`src/rtl/lcd_rx_capture.sv`:
```
// Serial-RGB LCD receiver: rebuilds {R,G,B} pixels with x/y tags and flags framing errors.
// Latency 2 clk pin-to-strobe; no backpressure, the consumer must take every strobe.
module lcd_rx_capture #(
   parameter int H_VISIBLE = 320,
   parameter int V_VISIBLE = 240
) (
   input  logic        clk_i,
   input  logic        resetn_i,
   input  logic [7:0]  lcd_dat_i,
   input  logic        lcd_hsync_i,
   input  logic        lcd_vsync_i,
   input  logic        lcd_den_i,
   input  logic        err_clr_i,
   output logic        pix_valid_o,
   output logic [23:0] pix_rgb_o,
   output logic [8:0]  pix_x_o,
   output logic [7:0]  pix_y_o,
   output logic        line_end_o,
   output logic        frame_start_o,
   output logic [15:0] frame_count_o,
   output logic        in_frame_o,
   output logic [3:0]  err_o
);

   typedef enum logic {SYNC_WAIT, CAPTURE} state_e;

   localparam logic [9:0] H_LEN = 10'(H_VISIBLE);
   localparam logic [8:0] V_LEN = 9'(V_VISIBLE);

   state_e      state_q, state_d;
   logic [7:0]  dat_q;
   logic        hs_q, vs_q, den_q, clr_q;
   logic        vs_p_q, den_p_q;
   logic [1:0]  phase_q, phase_d;
   logic [7:0]  r_q, r_d, g_q, g_d;
   logic [9:0]  col_q, col_d;
   logic [8:0]  line_q, line_d;
   logic        discard_q, discard_d;
   logic        pix_valid_q, pix_valid_d;
   logic [23:0] pix_rgb_q, pix_rgb_d;
   logic [8:0]  pix_x_q, pix_x_d;
   logic [7:0]  pix_y_q, pix_y_d;
   logic        line_end_q, line_end_d;
   logic        frame_start_q, frame_start_d;
   logic [15:0] frame_cnt_q, frame_cnt_d;
   logic [3:0]  err_q, err_d, err_set;
   logic        capture, vs_fall, den_fall, drop;

   always_comb begin
      state_d       = state_q;
      phase_d       = 2'd0;
      r_d           = r_q;
      g_d           = g_q;
      col_d         = col_q;
      line_d        = line_q;
      pix_valid_d   = 1'b0;
      pix_rgb_d     = pix_rgb_q;
      pix_x_d       = pix_x_q;
      pix_y_d       = pix_y_q;
      line_end_d    = 1'b0;
      frame_start_d = 1'b0;
      frame_cnt_d   = frame_cnt_q;
      err_set       = 4'b0000;

      capture  = (state_q == CAPTURE);
      vs_fall  = vs_p_q & ~vs_q;
      den_fall = den_p_q & ~den_q;
      // a vsync landing inside an active line kills the rest of that line
      drop      = discard_q | (vs_fall & den_q);
      discard_d = drop & den_q;

      if (capture && den_q && !drop) begin
         phase_d = (phase_q == 2'd2) ? 2'd0 : phase_q + 2'd1;
         case (phase_q)
            2'd0: r_d = dat_q;
            2'd1: g_d = dat_q;
            default: begin
               if ((col_q < H_LEN) && (line_q < V_LEN)) begin
                  pix_valid_d = 1'b1;
                  pix_rgb_d   = {r_q, g_q, dat_q};
                  pix_x_d     = col_q[8:0];
                  pix_y_d     = line_q[7:0];
               end
               if (col_q != 10'h3FF) col_d = col_q + 10'd1;
            end
         endcase
      end

      if (capture && den_q && (!hs_q || !vs_q)) err_set[3] = 1'b1;

      if (capture && den_fall && !discard_q) begin
         line_end_d = 1'b1;
         if (phase_q != 2'd0) err_set[1] = 1'b1;
         if (col_q != H_LEN)  err_set[0] = 1'b1;
         col_d = 10'd0;
         if (line_q != 9'h1FF) line_d = line_q + 9'd1;
      end

      if (vs_fall) begin
         frame_start_d = 1'b1;
         if (capture) begin
            if (line_d != V_LEN) err_set[2] = 1'b1;
            frame_cnt_d = frame_cnt_q + 16'd1;
         end else begin
            state_d = CAPTURE;
         end
         col_d  = 10'd0;
         line_d = 9'd0;
      end

      err_d = (clr_q ? 4'b0000 : err_q) | err_set;
   end

   always_ff @(posedge clk_i or negedge resetn_i) begin
      if (!resetn_i) begin
         state_q       <= SYNC_WAIT;
         dat_q         <= 8'd0;
         hs_q          <= 1'b1;
         vs_q          <= 1'b1;
         den_q         <= 1'b0;
         clr_q         <= 1'b0;
         vs_p_q        <= 1'b1;
         den_p_q       <= 1'b0;
         phase_q       <= 2'd0;
         r_q           <= 8'd0;
         g_q           <= 8'd0;
         col_q         <= 10'd0;
         line_q        <= 9'd0;
         discard_q     <= 1'b0;
         pix_valid_q   <= 1'b0;
         pix_rgb_q     <= 24'd0;
         pix_x_q       <= 9'd0;
         pix_y_q       <= 8'd0;
         line_end_q    <= 1'b0;
         frame_start_q <= 1'b0;
         frame_cnt_q   <= 16'd0;
         err_q         <= 4'd0;
      end else begin
         state_q       <= state_d;
         dat_q         <= lcd_dat_i;
         hs_q          <= lcd_hsync_i;
         vs_q          <= lcd_vsync_i;
         den_q         <= lcd_den_i;
         clr_q         <= err_clr_i;
         vs_p_q        <= vs_q;
         den_p_q       <= den_q;
         phase_q       <= phase_d;
         r_q           <= r_d;
         g_q           <= g_d;
         col_q         <= col_d;
         line_q        <= line_d;
         discard_q     <= discard_d;
         pix_valid_q   <= pix_valid_d;
         pix_rgb_q     <= pix_rgb_d;
         pix_x_q       <= pix_x_d;
         pix_y_q       <= pix_y_d;
         line_end_q    <= line_end_d;
         frame_start_q <= frame_start_d;
         frame_cnt_q   <= frame_cnt_d;
         err_q         <= err_d;
      end
   end

   assign pix_valid_o   = pix_valid_q;
   assign pix_rgb_o     = pix_rgb_q;
   assign pix_x_o       = pix_x_q;
   assign pix_y_o       = pix_y_q;
   assign line_end_o    = line_end_q;
   assign frame_start_o = frame_start_q;
   assign frame_count_o = frame_cnt_q;
   assign in_frame_o    = (state_q == CAPTURE);
   assign err_o         = err_q;

endmodule
```
`config.mk`:
```
export PLATFORM = asap7
export DESIGN_NAME = lcd_rx_capture
export DESIGN_NICKNAME = d
export VERILOG_FILES = /design/src/rtl/lcd_rx_capture.sv
export SDC_FILE = /design/constraint.sdc
export NUM_CORES = 1
export LEC_CHECK = 0
export ABC_CLOCK_PERIOD_IN_PS = 650
export BUFFER_PORTS_ARGS = -buffer_cell BUFx2_ASAP7_75t_R
export CORE_MARGIN = 0.5
export CORE_UTILIZATION = 43
export CORNER = WC
export CTS_CLUSTER_DIAMETER = 5
export CTS_CLUSTER_SIZE = 30
export DETAILED_ROUTE_END_ITERATION = 12
export HOLD_SLACK_MARGIN = 5.0
export SLEW_MARGIN = 30
export SYNTH_ARGS = -nofsm -noshare
export SYNTH_HDL_FRONTEND = slang
export SYNTH_SLANG_ARGS = --single-unit
```
`constraint.sdc`:
```
# times in ps, capacitances in fF
create_clock -name clk_i -period 650 [get_ports clk_i]
set_clock_uncertainty 5 [all_clocks]
set_input_delay 32.5 -clock clk_i [delete_from_list [all_inputs] [get_ports clk_i]]
set_output_delay 32.5 -clock clk_i [all_outputs]
set_load 5 [all_outputs]
```
Yosys cells after proc, flatten, opt, wreduce, memory -nomap -nowiden
Cells that the tools add are included.

storage, ports and cells
  input port bits = 14
  flip-flop bits (word level) = 117
  output and inout bits = 65
  word-level logic and storage cells = 88

operators by class
  $lt $le $gt $ge = 2
  bitwise gates (word level) = 9
  add/sub/neg operators = 4
  reduce and logical (&&, ||, !) cells = 21
  equal/unequal tests = 7
  mux-type cells = 23

operators by type and width
  operator                                                     count
  2-to-1 mux 10 bit                                            5
  2-to-1 mux 9 bit                                             3
  adder 16 x 1 -> 16 bit, second input constant                1
  2-to-1 mux 1 bit                                             11
  adder 10 x 1 -> 10 bit, second input constant                1
  less-than comparator 10 x 9 -> 1 bit, second input constant  1
  != test 10 bit, second input constant                        1
  != test 10 x 9 -> 1 bit, second input constant               1
  adder 9 x 1 -> 9 bit, second input constant                  1
  less-than comparator 9 x 8 -> 1 bit, second input constant   1
  != test 9 x 8 -> 1 bit, second input constant                1
  != test 9 bit, second input constant                         1
  logical AND 1 bit                                            6
  2-to-1 mux 2 bit                                             3
  AND reduction 2 bit                                          3
  AND reduction 3 bit                                          2
  nonzero test 3 bit                                           2
  bitwise AND 1 bit                                            4
  zero test 1 bit                                              4
  2-to-1 mux 4 bit                                             1
  bitwise OR 4 bit                                             1
  != test 3 x 1 -> 1 bit, second input constant                1
  inverter 1 bit                                               3
  adder 2 x 1 -> 2 bit, second input constant                  1
  other kinds (7)                                              7

Logic depth before layout (Yosys ltp)
Gate-level depths: netlist of the first run.

  depth after elaboration = 10
  gate-level depth with buffers = 8
  gate-level depth less buffers = 6

Worst setup path after synthesis of the first run
No wires, ideal clock.

  path type = register to register
  from = register state_q (netlist: in_frame_o)
  to = register frame_cnt_q[15] (netlist: frame_count_o[15])
  buffers on the path = 3
  stages on the path, launching flop included = 9
  slack = 128.4 ps
  period minus slack after synthesis = 521.6 ps
  arrival = 476.8 ps
  data required time = 605.2 ps
  library setup time = 39.8 ps
  path through = DFFASRHQNx1 > BUFx6f > OR4x1 > OR4x1 > BUFx6f > OR5x1 > BUFx3 > OR4x1 > XNOR2x1

on the way
  longest elaborated chain between the ends = 1

RTL lines
  item                           line  source
  start: declaration             30    state_e state_q, state_d;
  start signal: assignment       139   state_q <= state_d;
  AND reduction 2 bit (no line)  -
  end signal: assignment         159   frame_cnt_q <= frame_cnt_d;
  end: declaration               45    logic [15:0] frame_cnt_q, frame_cnt_d;

Every way passes these cells.
A chain may end at the register's enable or synchronous reset.

Worst setup path after layout of the first run
Same ends and word-level chain as after synthesis.

==> results of run 1 <==
-- cells in the mapped netlist (all sizes together) --
cell and n:
OR5 2, AND2 30, OA222 1, OR2 7, OAI21 7, DFFASRHQN 117
OA31 1, AOI211 1, OR4 15, XNOR2 17, XOR2 1, NAND2 51
AND3 5, OA211 6, BUF 25, OR3 12, OA21 48, OA33 1
AND4 5, AO32 1, NOR3 2, INV 89, TIEHI 1, AND5 4
AO21 7, NOR2 8, AOI21 17, AO211 1
-- state kept, by name, indices dropped and copies added, names as in the netlist, 2 cells and up --
signal	cells
pix_y_o	8
pix_rgb_o	24
r_q	8
line_q	9
pix_x_o	9
g_q	8
col_q	10
frame_count_o	16
dat_q	8
phase_q	2
err_o	4
-- logic make-up (layout without fill, tap and decap cells) --
group / Yosys count / count (layout) / share of synthesized area
AO/OA/AOI/OAI: 91 / 91 / 0.132
XOR/XNOR: 18 / 18 / 0.0383
buffers and inverters: 114 / 265 / 0.0773
flip-flops: 117 / 117 / 0.582
other: 1 / 117 / 0.000574
AND/OR/NAND/NOR: 141 / 141 / 0.170
-- power breakdown --
part           leakage [µW]  internal (µW)  total (µW)  switching, µW
registers             0.265            194         214           20.3
logic                 0.587           70.7         176            105
clock network         0.101            112         184           71.2
-- path summary, 6_finish.rpt --
path / startpoint / end / slack, ps
max: in_frame_o$_DFFE_PN0P_ / frame_count_o[15]$_DFFE_PN0P_ / 103
min in group clk_i: lcd_dat_i[0] / dat_q[0]$_DFF_PN0_ / 13
min: resetn_i / pix_x_o[2]$_DFFE_PN0P_ / 11
min reg2reg: g_q[0]$_DFFE_PN0P_ / g_q[0]$_DFFE_PN0P_ / 81
max reg2reg: in_frame_o$_DFFE_PN0P_ / frame_count_o[15]$_DFFE_PN0P_ / 103
max in group asynchronous: resetn_i / vs_q$_DFF_PN1_ / 525
-- cells in the final DEF (no fill, tap or decap), types with 6 or more instances in the layout --
master / instances
AND2x2: 30
AO21x1: 7
AOI21x1: 17
BUFx10: 18
BUFx2: 140
DFFASRHQNx1: 117
INVx1: 88
NAND2x1: 51
NOR2x1: 8
OA211x2: 6
OA21x2: 48
OAI21x1: 7
OR2x2: 7
OR3x1: 12
OR4x1: 15
TIEHIx1: 117
XNOR2x2: 15
-- tightest hold or removal path: cells and delay by family --
kind	cells	cell delay [ps]
buf+inv	5	148
-- final cells by class --
cell class,instances,area share
tie cells,117,0.0522
flip-flops and latches,117,0.453
inverters,89,0.0399
clock buffers,22,0.0439
clock inverters,10,0.00848
well taps,98,0.0292
multi-input cells,250,0.265
repair buffers,144,0.109
-- per-stage QoR --
| step | cells | setup slack (ps) | hold WS [ps] | power (µW) |
|---|---|---|---|---|
| final | 847 | 103 | 11.0 | 574 |
| after global routing | 847 | 94.8 | 5.66 | 593 |
| after CTS | 837 | 104 | 5.53 | 578 |
| after detailed placement | 753 | 108 | 34.4 | 389 |
| after global placement | 753 | 114 | 34.3 | 388 |
| after floorplan | 598 | 128 | -15.3 | 342 |
-- layer usage --
| layer | vias to the layer above | wire [µm] |
|---|---|---|
| M1 | 1916 | - |
| M2 | 2807 | 535 |
| M3 | 209 | 665 |
| M4 | 57 | 90 |
| M5 | 0 | 39 |
| M6 | 0 | 0 |
| M7 | - | 0 |
==> results.toml, run 1 <==
[status]
status = "finished clean"

[cts]
clk_pin_slew_ps = 21
clk_latency_ps = 122
cts_root_buf = "BUFx4"
cts_buffers = 17
cts_tree = "built"
cts-hold-fix-buffers = 52
clock_sinks = 117
ctsLongestPathBuffers = 2
cts_setup_buffers = 0
h-tree-depth = 4

[synthesis]
avgSynthCellArea_um2 = 0.158
yosysSeqAreaShare = 0.582
synth.distinct_cells = 32
synth_area_leader_cell = "DFFASRHQNx1"
ys_ff_latch = 117
syn_area_um2 = 76.2
ys_top_cells_by_area = "DFFASRHQNx1 58%, OA21x2 6.4%, NAND2x1 5.9%"
ys_warn_count = 1
synth_cells = 482
synth_top_cell_area_share = 0.582

[placed_design]
place_congestion = 0.525
place_area_um2 = 88.3
portBuffers = 78
dp_hpwl_um = 907

[grt]
grt_max_degree = 61
m3_usage = 0.165
grtUsagem4 = 0.0278
grt_usage = 0.0836
grt.busiest_layer = "M2"
grt_pass1_wl_mm = 2.21
grtUsagem2 = 0.188
grt_overflow = 0
grt_pass1_vias = 4747

[route]
drt-pass1-iter-count = 2
detail_route.wl_per_cell_um = 1.57
routed_via_density = 5.89
drcViolationCount = 0
vias = 4989
ant_nets = 0
drt_wl_total_mm = 1.33
drt_iter0_drc = 54

[setup_path]
required_ps = 733
crit_top_cell = "OR4x1"
path_buf_inv = 0
path_depth = 5
path_delay_family = "simple AND/OR/NAND/NOR gates"
slowest_delay_ps = 128
slowest_stage = "DFFASRHQNx1"
end_kind = "register"
crit_chain = "OR4x1 > OR4x1 > OR5x1 > OR4x1 > XNOR2x1"
path_class = "register to register"
crit_fanout = 8
critPathLaunchType = "register"
r2r_cells = 5
worstPathArrival_ps = 630

[layout]
final_util = 0.560
syn_to_final_growth_pct = 28.6
nNetsFinal = 750
multiInputGateArea_um2 = 25.9
seq_area_um2 = 44.4
drive_above_1_share = 0.385
stdcell_area_um2 = 98.0
insertedDiodeCount = 0
fill_cells = 949

[die]
pin_count = 79
dieArea_um2 = 205
core_region_area_um2 = 175
start_util = 0.435
rows = 49
fp.dieW_um = 14.3
die_h_um = 14.3

[sta]
setup_violations = 0
rsz0062_at_grt = "no"
finalCritPeriodShare = 0.841
fin_crit_ps = 547
fmax_mhz = 1830
slew_headroom = 0.382
hold_viol = 0
final.setup.tns_ps = 0
slew_viol_final = 0
worst_pin_slew_ps = 198

[pwr]
power_density_nw_per_um2 = 5850
vdd_ir_drop_max_mv = 1.46
p_leak_uw = 0.953

[run]
max_cap_viol_count = 0

[min_path]
hold_path.class = "primary input to async pin"
Note: power is estimated with default switching activity, not from simulation.
==> run 2: changes to the inputs <==
ABC_CLOCK_PERIOD_IN_PS = 450   (was 650)
PLACE_DENSITY = 0.66   (was default)
clock period = 450 ps   (was 650 ps; I/O delays follow)
==> run 2 against run 1 <==
Net effect: setup slack lost 99 ps; first-iteration DRC count grew 110%; critical path type unchanged; largest cell class unchanged; largest power group unchanged; global-route usage grew 0.43 points.
==> results.toml, run 2 (synthesized netlist as in run 1, its figures left out) <==
[setup_path]
rr_endpoint = "frame_count_o[12]$_DFFE_PN0P_"
slowest_stage = "DFFASRHQNx1"
crit_top_cell = "OR4x1"
required_ps = 534
path_buf_inv = 1
path_class = "register to register"
worstPathArrival_ps = 529
crit_chain = "OR4x1 > OR4x1 > OR5x1 > BUFx3 > NOR2x1 > XNOR2x2"
path_delay_family = "simple AND/OR/NAND/NOR gates"
slowest_delay_ps = 94
crit_fanout = 4
ff2ff_setup_slack_ps = 4
crit_start = "frame_count_o[2]$_DFFE_PN0P_"
r2r_start = "frame_count_o[2]$_DFFE_PN0P_"
end_kind = "register"
r2r_cells = 6
critPathLaunchType = "register"

[route]
detail_route.wl_per_cell_um = 1.58
vias = 5175
drcViolationCount = 0
ant_nets = 0
drt-pass1-iter-count = 3
drt_iter0_drc = 115
routed_via_density = 5.84
drt_wl_total_mm = 1.40

[layout]
final_util = 0.579
final_cell_mix = "177 x BUFx2, 117 x DFFASRHQNx1, 117 x TIEHIx1, 88 x INVx1, 51 x NAND2x1"
layout_commonest_cell = "BUFx2"
fill_cells = 910
largest_reg_flops = 24
drive_above_1_share = 0.415
stdcell_count = 886
insertedDiodeCount = 0
nNetsFinal = 789
syn_to_final_growth_pct = 33.0

[sta]
fin_crit_ps = 446
whs_ps = 9.15
final.setup.worst_slack_ps = 4.37
worst_pin_slew_ps = 150
final.setup.tns_ps = 0
finalCritPeriodShare = 0.990
fmax_mhz = 2240
setup_violations = 0
slew_headroom = 0.532
slew_viol_final = 0
rsz0062_at_grt = "yes"
hold_viol = 0

[cts]
clock_sinks = 117
ctsLongestPathBuffers = 2
cts_tree = "built"
clk_latency_ps = 124
clk_pin_slew_ps = 22
cts_buffers = 17
cts_root_buf = "BUFx4"
h-tree-depth = 4

[die]
core_region_area_um2 = 175
start_util = 0.435
rows = 49
pin_count = 79
die_h_um = 14.3
fp.dieW_um = 14.3
dieArea_um2 = 205

[grt]
grt_max_degree = 67
grtUsagem4 = 0.0343
grt_usage = 0.0879
grtUsagem2 = 0.192
m3_usage = 0.182
grt_pass1_vias = 5047
grt_pass1_wl_mm = 2.32
grt_overflow = 0
grt.busiest_layer = "M2"

[min_path]
hold_path.class = "primary input to async pin"

[pwr]
power_density_nw_per_um2 = 8380
p_leak_uw = 1.02
vdd_ir_drop_max_mv = 3.22

[placed_design]
place_congestion = 0.538
portBuffers = 78
pre_cts_ws_ps = 2.48
dp_hpwl_um = 964
dp.cells = 783

[run]
max_cap_viol_count = 0

[status]
status = "finished clean"
==> run 2: worst max path at each step <==
stage	to	slack [ps]	depth (start not counted)
2_1_floorplan	frame_count_o[15]$_DFFE_PN0P_	-61	8
3_3_place_gp	frame_count_o[12]$_DFFE_PN0P_	11	6
3_5_place_dp	frame_count_o[12]$_DFFE_PN0P_	2	6
4_1_cts	frame_count_o[12]$_DFFE_PN0P_	-1	6
5_1_grt	frame_count_o[12]$_DFFE_PN0P_	-4	6
6_report	frame_count_o[12]$_DFFE_PN0P_	4	6
==> run 2: what timing repair did <==
| item | in CTS | in global routing |
|---|---|---|
| setup buffers | 3 | 3 |
| hold endpoints to repair | 78 | 0 |
| hold buffers | 65 | 0 |
| pin swaps | 3 | 4 |
| endpoints found under the setup margin | 2 | 47 |
==> run 2: per-layer routing <==
| metal | vias up | wire length [µm] |
|---|---|---|
| M2 | 2888 | 516 |
| M3 | 242 | 731 |
| M7 | - | 0 |
| M4 | 51 | 117 |
| M5 | 0 | 32 |
| M1 | 1994 | - |
| M6 | 0 | 0 |
==> run 2: layout make-up <==
class                           instances  area (µm²)  share of cell area
Tap cell                               98        2.86              0.0282
Sequential cell                       117        44.4               0.438
Timing Repair Buffer                  183        13.9               0.137
Multi-Input combinational cell        250        25.9               0.256
Clock inverter                          5       0.394             0.00388
Inverter                               89        3.91              0.0386
Tie cell                              117        5.12              0.0505
Clock buffer                           27        4.93              0.0486
==> run 2: power breakdown <==
| part | internal [µW] | switching [µW] |
|---|---|---|
| logic | 110 | 158 |
| clock network | 178 | 96.4 |
| registers | 280 | 26.4 |
==> run 2: worst min-delay path, cell delays in order <==
cell	delay (ps)
BUFx2	19
BUFx2	23
BUFx2	23
BUFx5	27
BUFx8	63
==> run 2: per-stage QoR <==
stage	area, µm²	power (µW)
detailed placement	90.6	568
finish	101	849
floorplan	81.5	494
global route	101	876
global placement	90.6	566
CTS	101	853
